`src/rtl/fft_pkg.sv`:
```
// fft_pkg: shared constants, sample/frame types and read-side FSM states for the FFT front end
package fft_pkg;
   localparam int FFT_N = 8;
   localparam int FFT_DATA_WIDTH = 16;
   typedef struct packed {
      logic signed [FFT_DATA_WIDTH-1:0] re;
      logic signed [FFT_DATA_WIDTH-1:0] im;
   } cplx_t;
   typedef logic [FFT_N-1:0][FFT_DATA_WIDTH-1:0] frame_t;
   typedef enum logic {IDLE, ISSUE} rd_state_t;
endpackage

```
`src/rtl/fft_frame_buf.sv`:
```
// fft_frame_buf: N-entry complex register bank, indexed write port and parallel read port
module fft_frame_buf
   import fft_pkg::*;
#(
   parameter int DATA_WIDTH = FFT_DATA_WIDTH,
   parameter int N = FFT_N,
   localparam int IW = $clog2(N)
) (
   input  logic                            clk,
   input  logic                            we,
   input  logic [IW-1:0]                   idx,
   input  logic [DATA_WIDTH-1:0]           wr_real,
   input  logic [DATA_WIDTH-1:0]           wr_imag,
   output logic [N-1:0][DATA_WIDTH-1:0]    rd_real,
   output logic [N-1:0][DATA_WIDTH-1:0]    rd_imag
);
   // store one sample into the addressed slot; contents are qualified by the owner's full flag
   always_ff @(posedge clk)
      if (we) begin
         rd_real[idx] <= wr_real;
         rd_imag[idx] <= wr_imag;
      end
endmodule

```
`src/rtl/fft_8p_in_buf.sv`:
```
// fft_8p_in_buf: ping-pong frame assembler feeding the parallel FFT core (optional FFT_IN_PRESCALE_EN)
module fft_8p_in_buf
   import fft_pkg::*;
#(
   parameter int DATA_WIDTH = FFT_DATA_WIDTH,
   parameter int N = FFT_N
) (
   input  logic                            clk,
   input  logic                            rst,
   input  logic                            s_valid,
   output logic                            s_ready,
   input  logic [DATA_WIDTH-1:0]           s_real,
   input  logic [DATA_WIDTH-1:0]           s_imag,
   input  logic                            out_ready,
   output logic                            start,
   output logic [N-1:0][DATA_WIDTH-1:0]    x_real,
   output logic [N-1:0][DATA_WIDTH-1:0]    x_imag
);
   localparam int IW = $clog2(N);
   logic wr_buf, rd_buf, xfer, last, issue;
   logic [IW-1:0] wr_idx;
   logic [1:0] full, full_n;
   rd_state_t state, state_n;
   logic [DATA_WIDTH-1:0] wr_real, wr_imag;
   logic [1:0][N-1:0][DATA_WIDTH-1:0] bank_real, bank_imag;
   assign s_ready = !rst && !full[wr_buf];
   assign xfer = s_valid && s_ready;
   assign last = wr_idx == IW'(N - 1);
   assign issue = full[rd_buf] && out_ready;
`ifdef FFT_IN_PRESCALE_EN
   assign wr_real = $signed(s_real) >>> IW;
   assign wr_imag = $signed(s_imag) >>> IW;
`else
   assign wr_real = s_real;
   assign wr_imag = s_imag;
`endif
   for (genvar b = 0; b < 2; b++) begin : g_buf
      fft_frame_buf #(.DATA_WIDTH(DATA_WIDTH), .N(N)) u_buf (
         .clk     (clk),
         .we      (xfer && wr_buf == 1'(b)),
         .idx     (wr_idx),
         .wr_real (wr_real),
         .wr_imag (wr_imag),
         .rd_real (bank_real[b]),
         .rd_imag (bank_imag[b])
      );
   end
   // next full flags and read FSM; a drain and a fill never target the same buffer
   always_comb begin
      full_n = full;
      if (issue) full_n[rd_buf] = 1'b0;
      if (xfer && last) full_n[wr_buf] = 1'b1;
      state_n = issue ? ISSUE : IDLE;
      start = state == ISSUE;
   end
   // write pointer, read pointer, FSM state and output frame registers
   always_ff @(posedge clk)
      if (rst) begin
         state <= IDLE;
         full <= '0;
         wr_buf <= 1'b0;
         rd_buf <= 1'b0;
         wr_idx <= '0;
         x_real <= '0;
         x_imag <= '0;
      end else begin
         state <= state_n;
         full <= full_n;
         if (xfer) begin
            wr_idx <= wr_idx + 1'b1;
            if (last) wr_buf <= !wr_buf;
         end
         if (issue) begin
            rd_buf <= !rd_buf;
            x_real <= bank_real[rd_buf];
            x_imag <= bank_imag[rd_buf];
         end
      end
endmodule
```
`config.mk`:
```
export PLATFORM = ihp-sg13g2
export DESIGN_NAME = fft_8p_in_buf
export DESIGN_NICKNAME = d
export VERILOG_FILES = /design/src/rtl/fft_pkg.sv /design/src/rtl/fft_frame_buf.sv /design/src/rtl/fft_8p_in_buf.sv
export SDC_FILE = /design/constraint.sdc
export NUM_CORES = 1
export LEC_CHECK = 0
export ABC_CLOCK_PERIOD_IN_PS = 4100
export BUFFER_PORTS_ARGS = -buffer_cell sg13g2_buf_1
export CAP_MARGIN = 20
export CORE_MARGIN = 20
export CORE_UTILIZATION = 60
export DETAILED_ROUTE_END_ITERATION = 8
export PLACE_DENSITY = 0.83
export SLEW_MARGIN = 10
export SYNTH_ARGS = -nofsm -noshare
export SYNTH_HDL_FRONTEND = slang
export SYNTH_HIERARCHICAL = 1
export SYNTH_SLANG_ARGS = --single-unit
```
`constraint.sdc`:
```
create_clock -name clk -period 4.1 [get_ports clk]
set_input_delay 0.82 -clock clk [delete_from_list [all_inputs] [get_ports clk]]
set_output_delay 0.82 -clock clk [all_outputs]
set_load 0.005 [all_outputs]
```
==> metrics, run 1 <==
status complete, but fails checks; failing checks fanout limit; vias in the first global route ~26000; htree depth 4; leakage power ~2.6 uW; Final Hold Slack 288 ps; synth warn 5; synthesized cell area between 0.06 and 0.07 mm^2; Synth Register Bits about 780; Metal2 usage 27.6%; logic gate share of total power about 3.2%; clock-pin slew on the worst setup and hold paths approximately 20 ps; sw frac 15.0%; Num Clock Sinks approximately 780; Int Pwr 15400 uW; peak supply drop ~0.0041 V; CTS tree built; GRT Max-Usage Layer Metal2; CP arrival between 2000 and 3000 ps; Die Height 376 um; sequential share of power 59.3%; multi-input logic area 0.0244 mm^2; DP HPWL a little under 100000 um; most common cell in the synthesized netlist dfrbpq_1; clock root buffer buf_16; share of cells above drive strength 1 between 10% and 20%; post-synthesis sequential area ratio around 56%; max-fanout violation count 1; first drt pass iteration count 5; Final Hold Viols 0; clock buffer depth 3; Routed Antenna Nets 0; period utilisation layout 62.4%; DR vias between 20000 and 25000; Max Clk Rate 0.391 GHz; Top FF cell, synth dfrbpq_1; IO buf count 293; # diodes 0; Slew Limit Fails 0; Well Taps 0; Hold Buf Count CTS 0; Sw Pwr 2730 uW; die area approximately 0.14 mm^2; GRT Total Usage between 10% and 20%; Post-Synthesis Cells a little under 3000; drt drc 0; Max stage delay on crit path between 300 and 400 ps; Max Cap Viol 0; pre-CTS WS 1230 ps; final non-filler cell total 4263; synth cell count leaders 776 x dfrbpq_1, 509 x mux2_1, 259 x nand2_1, 259 x nand2b_1, 256 x and4_1; Metal3 Use GR between 10% and 20%; TritonCTS Buffers 114; final critical-path required period approximately 2600 ps; Slew @ Worst Pin 827 ps; initial DRC count 1217; initial core utilization roughly three fifths; Most common cell on crit path buf_1; crit-path max FO 8; Detailed Route WL 128000 um; clock latency on the worst-skew pair 350 ps; area leader, netlist dfrbpq_1; filler instances 4608; Resized Gates After CTS 0; grt ovf 0; Netlist cell types 31; # Post-CTS Setup Buffers 0; register area 0.0380 mm^2; post-synth top area share 56.0%; Metal4 usage less than 1%; power per cell area 229 mW/mm^2; # setup viols final 0; CP Launch Type primary input; RSZ-0062 raised after global routing false; Core Footprint 0.112 mm^2; largest net degree at the start of global routing 17; global-route wire length before repair 192000 um; Setup Skew approximately 9.0 ps; post-DR wirelength/cell 30.1 um; antenna violations before repair 0; top cells by area, synth dfrbpq_1 56%, mux2_1 14%, nor3_2 6.1%, and4_1 5.5%, nand2b_1 3.5%; Slew HR 67.0%; io pins between 200 and 300; placed cells 4134; Vias/cell between 5 and 6; Chip Width 376 um; hold crit path type reg -> reg; Avg Inst Size Synth 22.9 um^2; final worst slack 1540 ps; Syn-to-layout area delta 16.7%; CP cell instances buf_1 > buf_1 > nor4_1 > nor2b_2 > nand3_1 > buf_1 > buf_1 > mux2_1; Tot Pwr 18200 uW; CP max-delay cell nand3_1; critical path class in -> reg; crit end category flop; Worst EP required 4330 ps; Routability Congestion ~0.54; std cell rows just under 90; Nets 4286; TNS Setup 0 ps; Clk network pwr share between 30% and 40%
## cell families after synthesis
| kind of cell | Yosys count | share of synthesized area (%) |
|---|---|---|
| other cells | 3 | 0.0321 |
| simple gates | 1067 | 18.4 |
| flops | 776 | 56.0 |
| buf+inv | 342 | 8.11 |
| mux | 514 | 13.7 |
| compound gates | 266 | 3.76 |
## final timing paths
path / from / endpoint / slack, ps / cells past startpoint
setup reg to reg: wr_idx[1] / g_buf[0].u_buf/rd_imag[60] / 2060 / 7
setup / recovery: rst / g_buf[0].u_buf/rd_real[74] / 1540 / 8
hold reg to reg: x_real[21] / x_real[21] / 290 / 2
hold / removal: x_real[21] / x_real[21] / 290 / 2
## cell usage in the layout, fill, tap and decap left out, types with 2 or more instances in the layout
cell type and n:
nor2_1 3, buf_16 129, nor2b_2 2, nand3_1 5, nand2_2 4, mux2_1 509, inv_1 3, inv_8 4
nand2b_1 259, a21oi_2 26, mux2_2 5, nand4_1 3, dfrbpq_1 776, nor3_1 9, tiehi 776, and4_1 256
nor2b_1 2, a21oi_1 235, nor2_2 2, buf_1 720, nand2_1 259, o21ai_1 5, or3_1 2, nor3_2 253
buf_2 7, and3_1 5
## layer usage
layer | wire length (um) | part of all wire [%] | up-vias
Metal1 | - | - | 12900
Metal2 | 66100 | 51 | 11400
Metal3 | 59200 | 46 | 438
Metal4 | 3030 | 2.4 | 0
Metal5 | 0 | 0 | -
## critical path: cells and delay by family
kind          cells  cell delay, ps
simple gates      3             940
buf+inv           4             850
mux               1             180
## area by class of cell
| class | count | area share (%) |
|---|---|---|
| tie cells | 776 | 7.10 |
| clock buffers | 129 | 7.38 |
| multi-input cells | 1847 | 30.8 |
| repair buffers | 728 | 6.69 |
| flip-flops and latches | 776 | 48.0 |
| inverters | 7 | 0.112 |
## power groups by stage
stage                     sequential (uW)  clock, uW  combinational (uW)
after floorplan                     10800          0                 445
after global routing                10800       7090                 646
after detailed placement            10900          0                 556
after CTS                           10800       6820                 563
after global placement              10900          0                 540
final                               10800       6820                 583
## registers in the layout, indices dropped and copies added, names as in the netlist
register / count
g_buf.u_buf/rd_imag: 256
x_real: 128
start: 1
x_imag: 128
g_buf.u_buf/rd_real: 256
wr_buf: 1
full: 2
rd_buf: 1
wr_idx: 3
## stage by stage
step                      util (%)  instance area [um^2]
after detailed placement      65.7                 73400
after CTS                     70.9                 79300
after floorplan                  -                 73500
after global routing          70.9                 79300
final                         70.9                 79300
after global placement        65.7                 73400
Power figures use the tool's default switching activity.
==> run 2, diff against run 1 <==
ABC_CLOCK_PERIOD_IN_PS = 2500   (was 4100)
clock period = 2.5 ns   (was 4.1 ns; I/O delays follow)
==> run 2 against run 1 <==
The run still ends with fanout limit unresolved; final area up 0.67%; global-route usage up 0.12 points; flip-flop and latch count is the same; sequential share of layout area decreased by 0.32 points; critical path type unchanged.
==> metrics, run 2 (synthesis results as in run 1) <==
status complete, but fails checks; failing checks fanout limit; io pins 294 (unchanged); initial core utilization 60.8% (unchanged); grt ovf 0 (unchanged); # Post-CTS Setup Buffers 0 (unchanged); crit end category flop; Setup Skew 14.9 ps (+5.87 ps); vias in the first global route 26100 (+0.59%); # setup viols final 0 (unchanged); final non-filler cell total 4310 (+1.1%); biggest regs g_buf.u_buf/rd_imag (256), g_buf.u_buf/rd_real (256); Routability Congestion 0.533 (-0.50%); most frequent cells in the layout 776 x dfrbpq_1, 776 x tiehi, 731 x buf_1, 509 x mux2_1; RSZ-0062 raised after global routing false; clock latency on the worst-skew pair 360 ps (about the same); clock buffer depth 3 (unchanged); Routed Antenna Nets 0 (unchanged); hold crit path type reg -> reg; power per cell area 374 mW/mm^2 (+63%); IO buf count 293 (unchanged); Core Footprint 0.112 mm^2 (unchanged); clock root buffer buf_16; Detailed Route WL 130000 um (+0.97%); post-DR wirelength/cell 30.1 um (-0.13%); sw frac 15.0% (about the same); initial DRC count 1150 (-5.5%); TritonCTS Buffers 114 (unchanged); antenna violations before repair 0 (unchanged); Worst EP required 2730 ps (-1600 ps); Slew Limit Fails 0 (unchanged); Max Clk Rate 0.527 GHz; Die Height 376 um (unchanged); Vias/cell 5.73 (-1.0%); Syn-to-layout area delta 17.5%; max-fanout violation count 1 (unchanged); global-route wire length before repair 194000 um (+0.79%); first drt pass iteration count 5 (unchanged); period utilisation layout 75.9%; hold depth 2 (unchanged); DR vias 24700 (+0.061%); std cell rows 88 (unchanged); CTS tree built; clock-pin slew on the worst setup and hold paths 20 ps (about the same); placed cells 4181 (+1.1%); Well Taps 0 (unchanged); TNS Setup 0 ps (unchanged); share of cells above drive strength 1 10.9% (+0.72 points); logic gate share of total power 3.2% (about the same); leakage power 2.53 uW (-1.1%); sequential share of power 59.3% (about the same); largest net degree at the start of global routing 17 (unchanged); drt drc 0 (unchanged); Resized Gates After CTS 0 (unchanged); Slew HR 75.1% (+8.1 points); filler instances 4595 (-0.28%); crit-path max FO 8 (unchanged); fin util 71.4% (+0.48 points); GRT Total Usage 11.7% (+0.12 points); Slew @ Worst Pin 625 ps (-202 ps); peak supply drop 0.00673 V (+62%); Chip Width 376 um (unchanged); critical path class in -> reg; Num Clock Sinks 776 (unchanged); CP Launch Type primary input; Final Hold Viols 0 (unchanged); Int Pwr 25300 uW (+64%); final critical-path required period 1900 ps; die area 0.142 mm^2 (unchanged); # diodes 0 (unchanged); Max Cap Viol 0 (unchanged); Sw Pwr 4470 uW (+64%); htree depth 4 (unchanged); Clk network pwr share 37.5% (about the same); Nets 4333 (+1.1%); CP arrival 2130 ps (-660 ps); Worst Reg-to-Reg Cells 9 (+2); Hold Buf Count CTS 0 (unchanged); DP HPWL 97900 um (+0.82%)
run 2: changes by cell type in the layout (fill, tap and decap cells not counted), sizes merged:
cell,previous run,this run
buf,857,904
run 2: final cells by class:
type,count,area [um^2],share of cell area (%)
clock buffer,129,5850,7.33
timing repair buffer,775,5840,7.31
sequential,776,38000,47.6
tie,776,5630,7.06
inverter,7,88.9,0.111
multi-input combinational,1847,24400,30.5
run 2: worst paths after layout:
check	startpoint	to	slack, ps
worst max-delay path	s_valid	g_buf[0].u_buf/rd_real[68]	600
worst min-delay path	x_real[40]	x_real[40]	290
worst max register to register	rd_buf	x_real[77]	660
worst min register to register	x_real[40]	x_real[40]	290
run 2: power by group through the flow:
stage	Sequential (uW)	Clock [uW]	Combinational, uW
after detailed placement	17800	0	924
after floorplan	17700	0	729
final	17700	11200	968
after global routing	17700	11700	1080
after global placement	17800	0	898
after CTS	17700	11200	935
run 2: routing by layer:
metal	routed length (um)	GRT usage (%)
Metal2	66900	28.0
Metal3	59200	19.2
Metal4	3480	0.366
Metal5	30	0
run 2: critical path, stage by stage:
cell	delay [ps]
buf_1	190
inv_1	90
nor4_1	280
nor2b_2	230
nand3_1	210
buf_2	240
buf_1	200
mux2_1	170
run 2: per-stage QoR:
| stage | hold WS (ps) | setup WS (ps) | total power [uW] | cell area (um^2) |
|---|---|---|---|---|
| 6_report | 288 | 603 | 29800 | 79800 |
| 5_1_grt | 301 | 545 | 30400 | 79800 |
| 4_1_cts | 288 | 671 | 29800 | 79800 |
| 3_5_place_dp | 281 | 289 | 18700 | 73900 |
| 3_3_place_gp | 281 | 314 | 18700 | 73900 |
| 2_1_floorplan | 277 | 801 | 18500 | 73500 |
==> run 3, diff against run 2 <==
ABC_CLOCK_PERIOD_IN_PS = 1800   (was 2500)
clock period = 1.8 ns   (was 2.5 ns; I/O delays follow)
==> run 3 against run 2 <==
The flow still finishes with violations (fanout limit); worst hold slack got worse by 34 ps; first-iteration DRC count increased by 11%; flip-flop and latch count unchanged; count of clock-buffer cells in the layout unchanged; final cell count increased by 0.67%; combinational power increased by 42%; sequential share of layout area decreased by 0.45 points; non-clock buffer count increased by 29; wire length increased by 0.54%; clock power increased by 38%; setup slack got worse by 440 ps; power increased by 39%.
==> metrics, run 3 (synthesis results as in run 1) <==
status complete, but fails checks; failing checks fanout limit; Resized Gates After CTS 0 (unchanged); Metal4 usage 0.142% (-0.22 points); max-fanout violation count 1 (unchanged); Syn-to-layout area delta 18.6%; Max Cap Viol 0 (unchanged); Metal2 usage 28.5% (+0.50 points); placed cells 4210 (+0.69%); peak supply drop 0.0148 V (+120%); worst hold start s_imag[1]; most frequent cells in the layout 776 x dfrbpq_1, 776 x tiehi, 700 x buf_1, 509 x mux2_1; Nets 4362 (+0.67%); die area 0.142 mm^2 (unchanged); crit-path max FO 7 (-1); initial DRC count 1274 (+11%); Tot Pwr 41400 uW (+39%); DP HPWL 98800 um (+0.88%); register area 0.0380 mm^2 (unchanged); Routability Congestion 0.534 (about the same); TritonCTS Buffers 114 (unchanged); Num Clock Sinks 776 (unchanged); multi-input logic area 0.0244 mm^2 (unchanged); power per cell area 514 mW/mm^2 (+38%); crit end category flop; Slew Limit Fails 0 (unchanged); final non-filler cell total 4339 (+0.67%); critical path class in -> reg; initial core utilization 60.8% (unchanged); io pins 294 (unchanged); FF-to-FF Start rd_buf; Setup Skew 7.80 ps (-7.05 ps); CP Launch Point s_valid; Final Hold Viols 0 (unchanged); CP arrival 1860 ps (-270 ps); vias in the first global route 26100 (-0.015%); share of cells above drive strength 1 12.2% (+1.3 points); post-route cell area 0.0806 mm^2 (+0.95%); Worst R2R Setup Slack 190 ps (-470 ps); filler instances 4493 (-2.2%); hold crit path type in -> reg; Die Height 376 um (unchanged); clock latency on the worst-skew pair 350 ps (about the same); GRT Max-Usage Layer Metal2; IO buf count 293 (unchanged); global-route wire length before repair 195000 um (+0.49%); Max Clk Rate 0.613 GHz; Metal3 Use GR 19.2% (+0.024 points); Slew HR 85.4% (+10 points); Hold Buf Count CTS 0 (unchanged); period utilisation layout 90.7%; RSZ-0062 raised after global routing false; # diodes 0 (unchanged); Vias/cell 5.76 (+0.41%); Slew @ Worst Pin 365 ps (-259 ps); Well Taps 0 (unchanged); std cell rows 88 (unchanged); first drt pass iteration count 5 (unchanged); Worst EP required 2030 ps (-700 ps); clock buffer depth 3 (unchanged); grt ovf 0 (unchanged); Core Footprint 0.112 mm^2 (unchanged); Detailed Route WL 130000 um (+0.54%); DR vias 25000 (+1.1%); post-DR wirelength/cell 30.0 um (-0.13%); leakage power 2.52 uW (-0.53%); clock root buffer buf_16; largest net degree at the start of global routing 17 (unchanged); clock-pin slew on the worst setup and hold paths 20 ps (about the same); GRT Total Usage 11.7% (+0.067 points); final critical-path required period between 1500 and 2000 ps; # setup viols final 0 (unchanged); antenna violations before repair 0 (unchanged); htree depth 4 (unchanged); CP Launch Type primary input; CTS tree built; biggest regs g_buf.u_buf/rd_imag (256), g_buf.u_buf/rd_real (256); # Post-CTS Setup Buffers 0 (unchanged); Chip Width 376 um (unchanged); drt drc 0 (unchanged); placed cell area 0.0747 mm^2 (+1.0%); Routed Antenna Nets 0 (unchanged)
## run 3: changes by cell type in the layout (fill, tap and decap cells not counted), sizes merged
cell,before,now
buf,904,933
## run 3: worst paths after layout
check | depth (start not counted) | endpoint
setup / recovery | 8 | g_buf[0].u_buf/rd_real[69]
hold / removal | 2 | g_buf[1].u_buf/rd_imag[65]
setup reg to reg | 6 | x_imag[79]
hold reg to reg | 2 | x_real[39]
## run 3: per-layer routing
metal	up-vias	routed length [um]
Metal1	13000	-
Metal3	497	59300
Metal4	2	3510
Metal2	11500	67400
Metal5	-	5
## run 3: worst max-delay path, stage by stage
cell,delay [ps]
buf_1,190
inv_1,100
nor4_1,220
nor2b_2,210
nand3_1,310
buf_4,200
buf_2,120
mux2_1,140
## run 3: area by class of cell
cell class / count / share of cell area [%]
timing repair buffer: 804 / 8.18
sequential: 776 / 47.2
tie: 776 / 6.99
clock buffer: 129 / 7.26
multi-input combinational: 1847 / 30.3
inverter: 7 / 0.110
## run 3: per-stage QoR
step	TNS [ps]	utilization, %	setup WS (ps)	hold WS (ps)
final	0	72.1	167	253
after global routing	0	72.1	88.9	205
after CTS	0	72.1	160	188
after detailed placement	-2290	66.8	-109	280
after global placement	-1940	66.8	-94.0	278
after floorplan	0	-	241	277
## run 3: power breakdown
| group | internal, uW | switching [uW] |
|---|---|---|
| sequential | 24300 | 263 |
| clock | 10400 | 5130 |
| combinational | 553 | 817 |
| total | 35200 | 6210 |
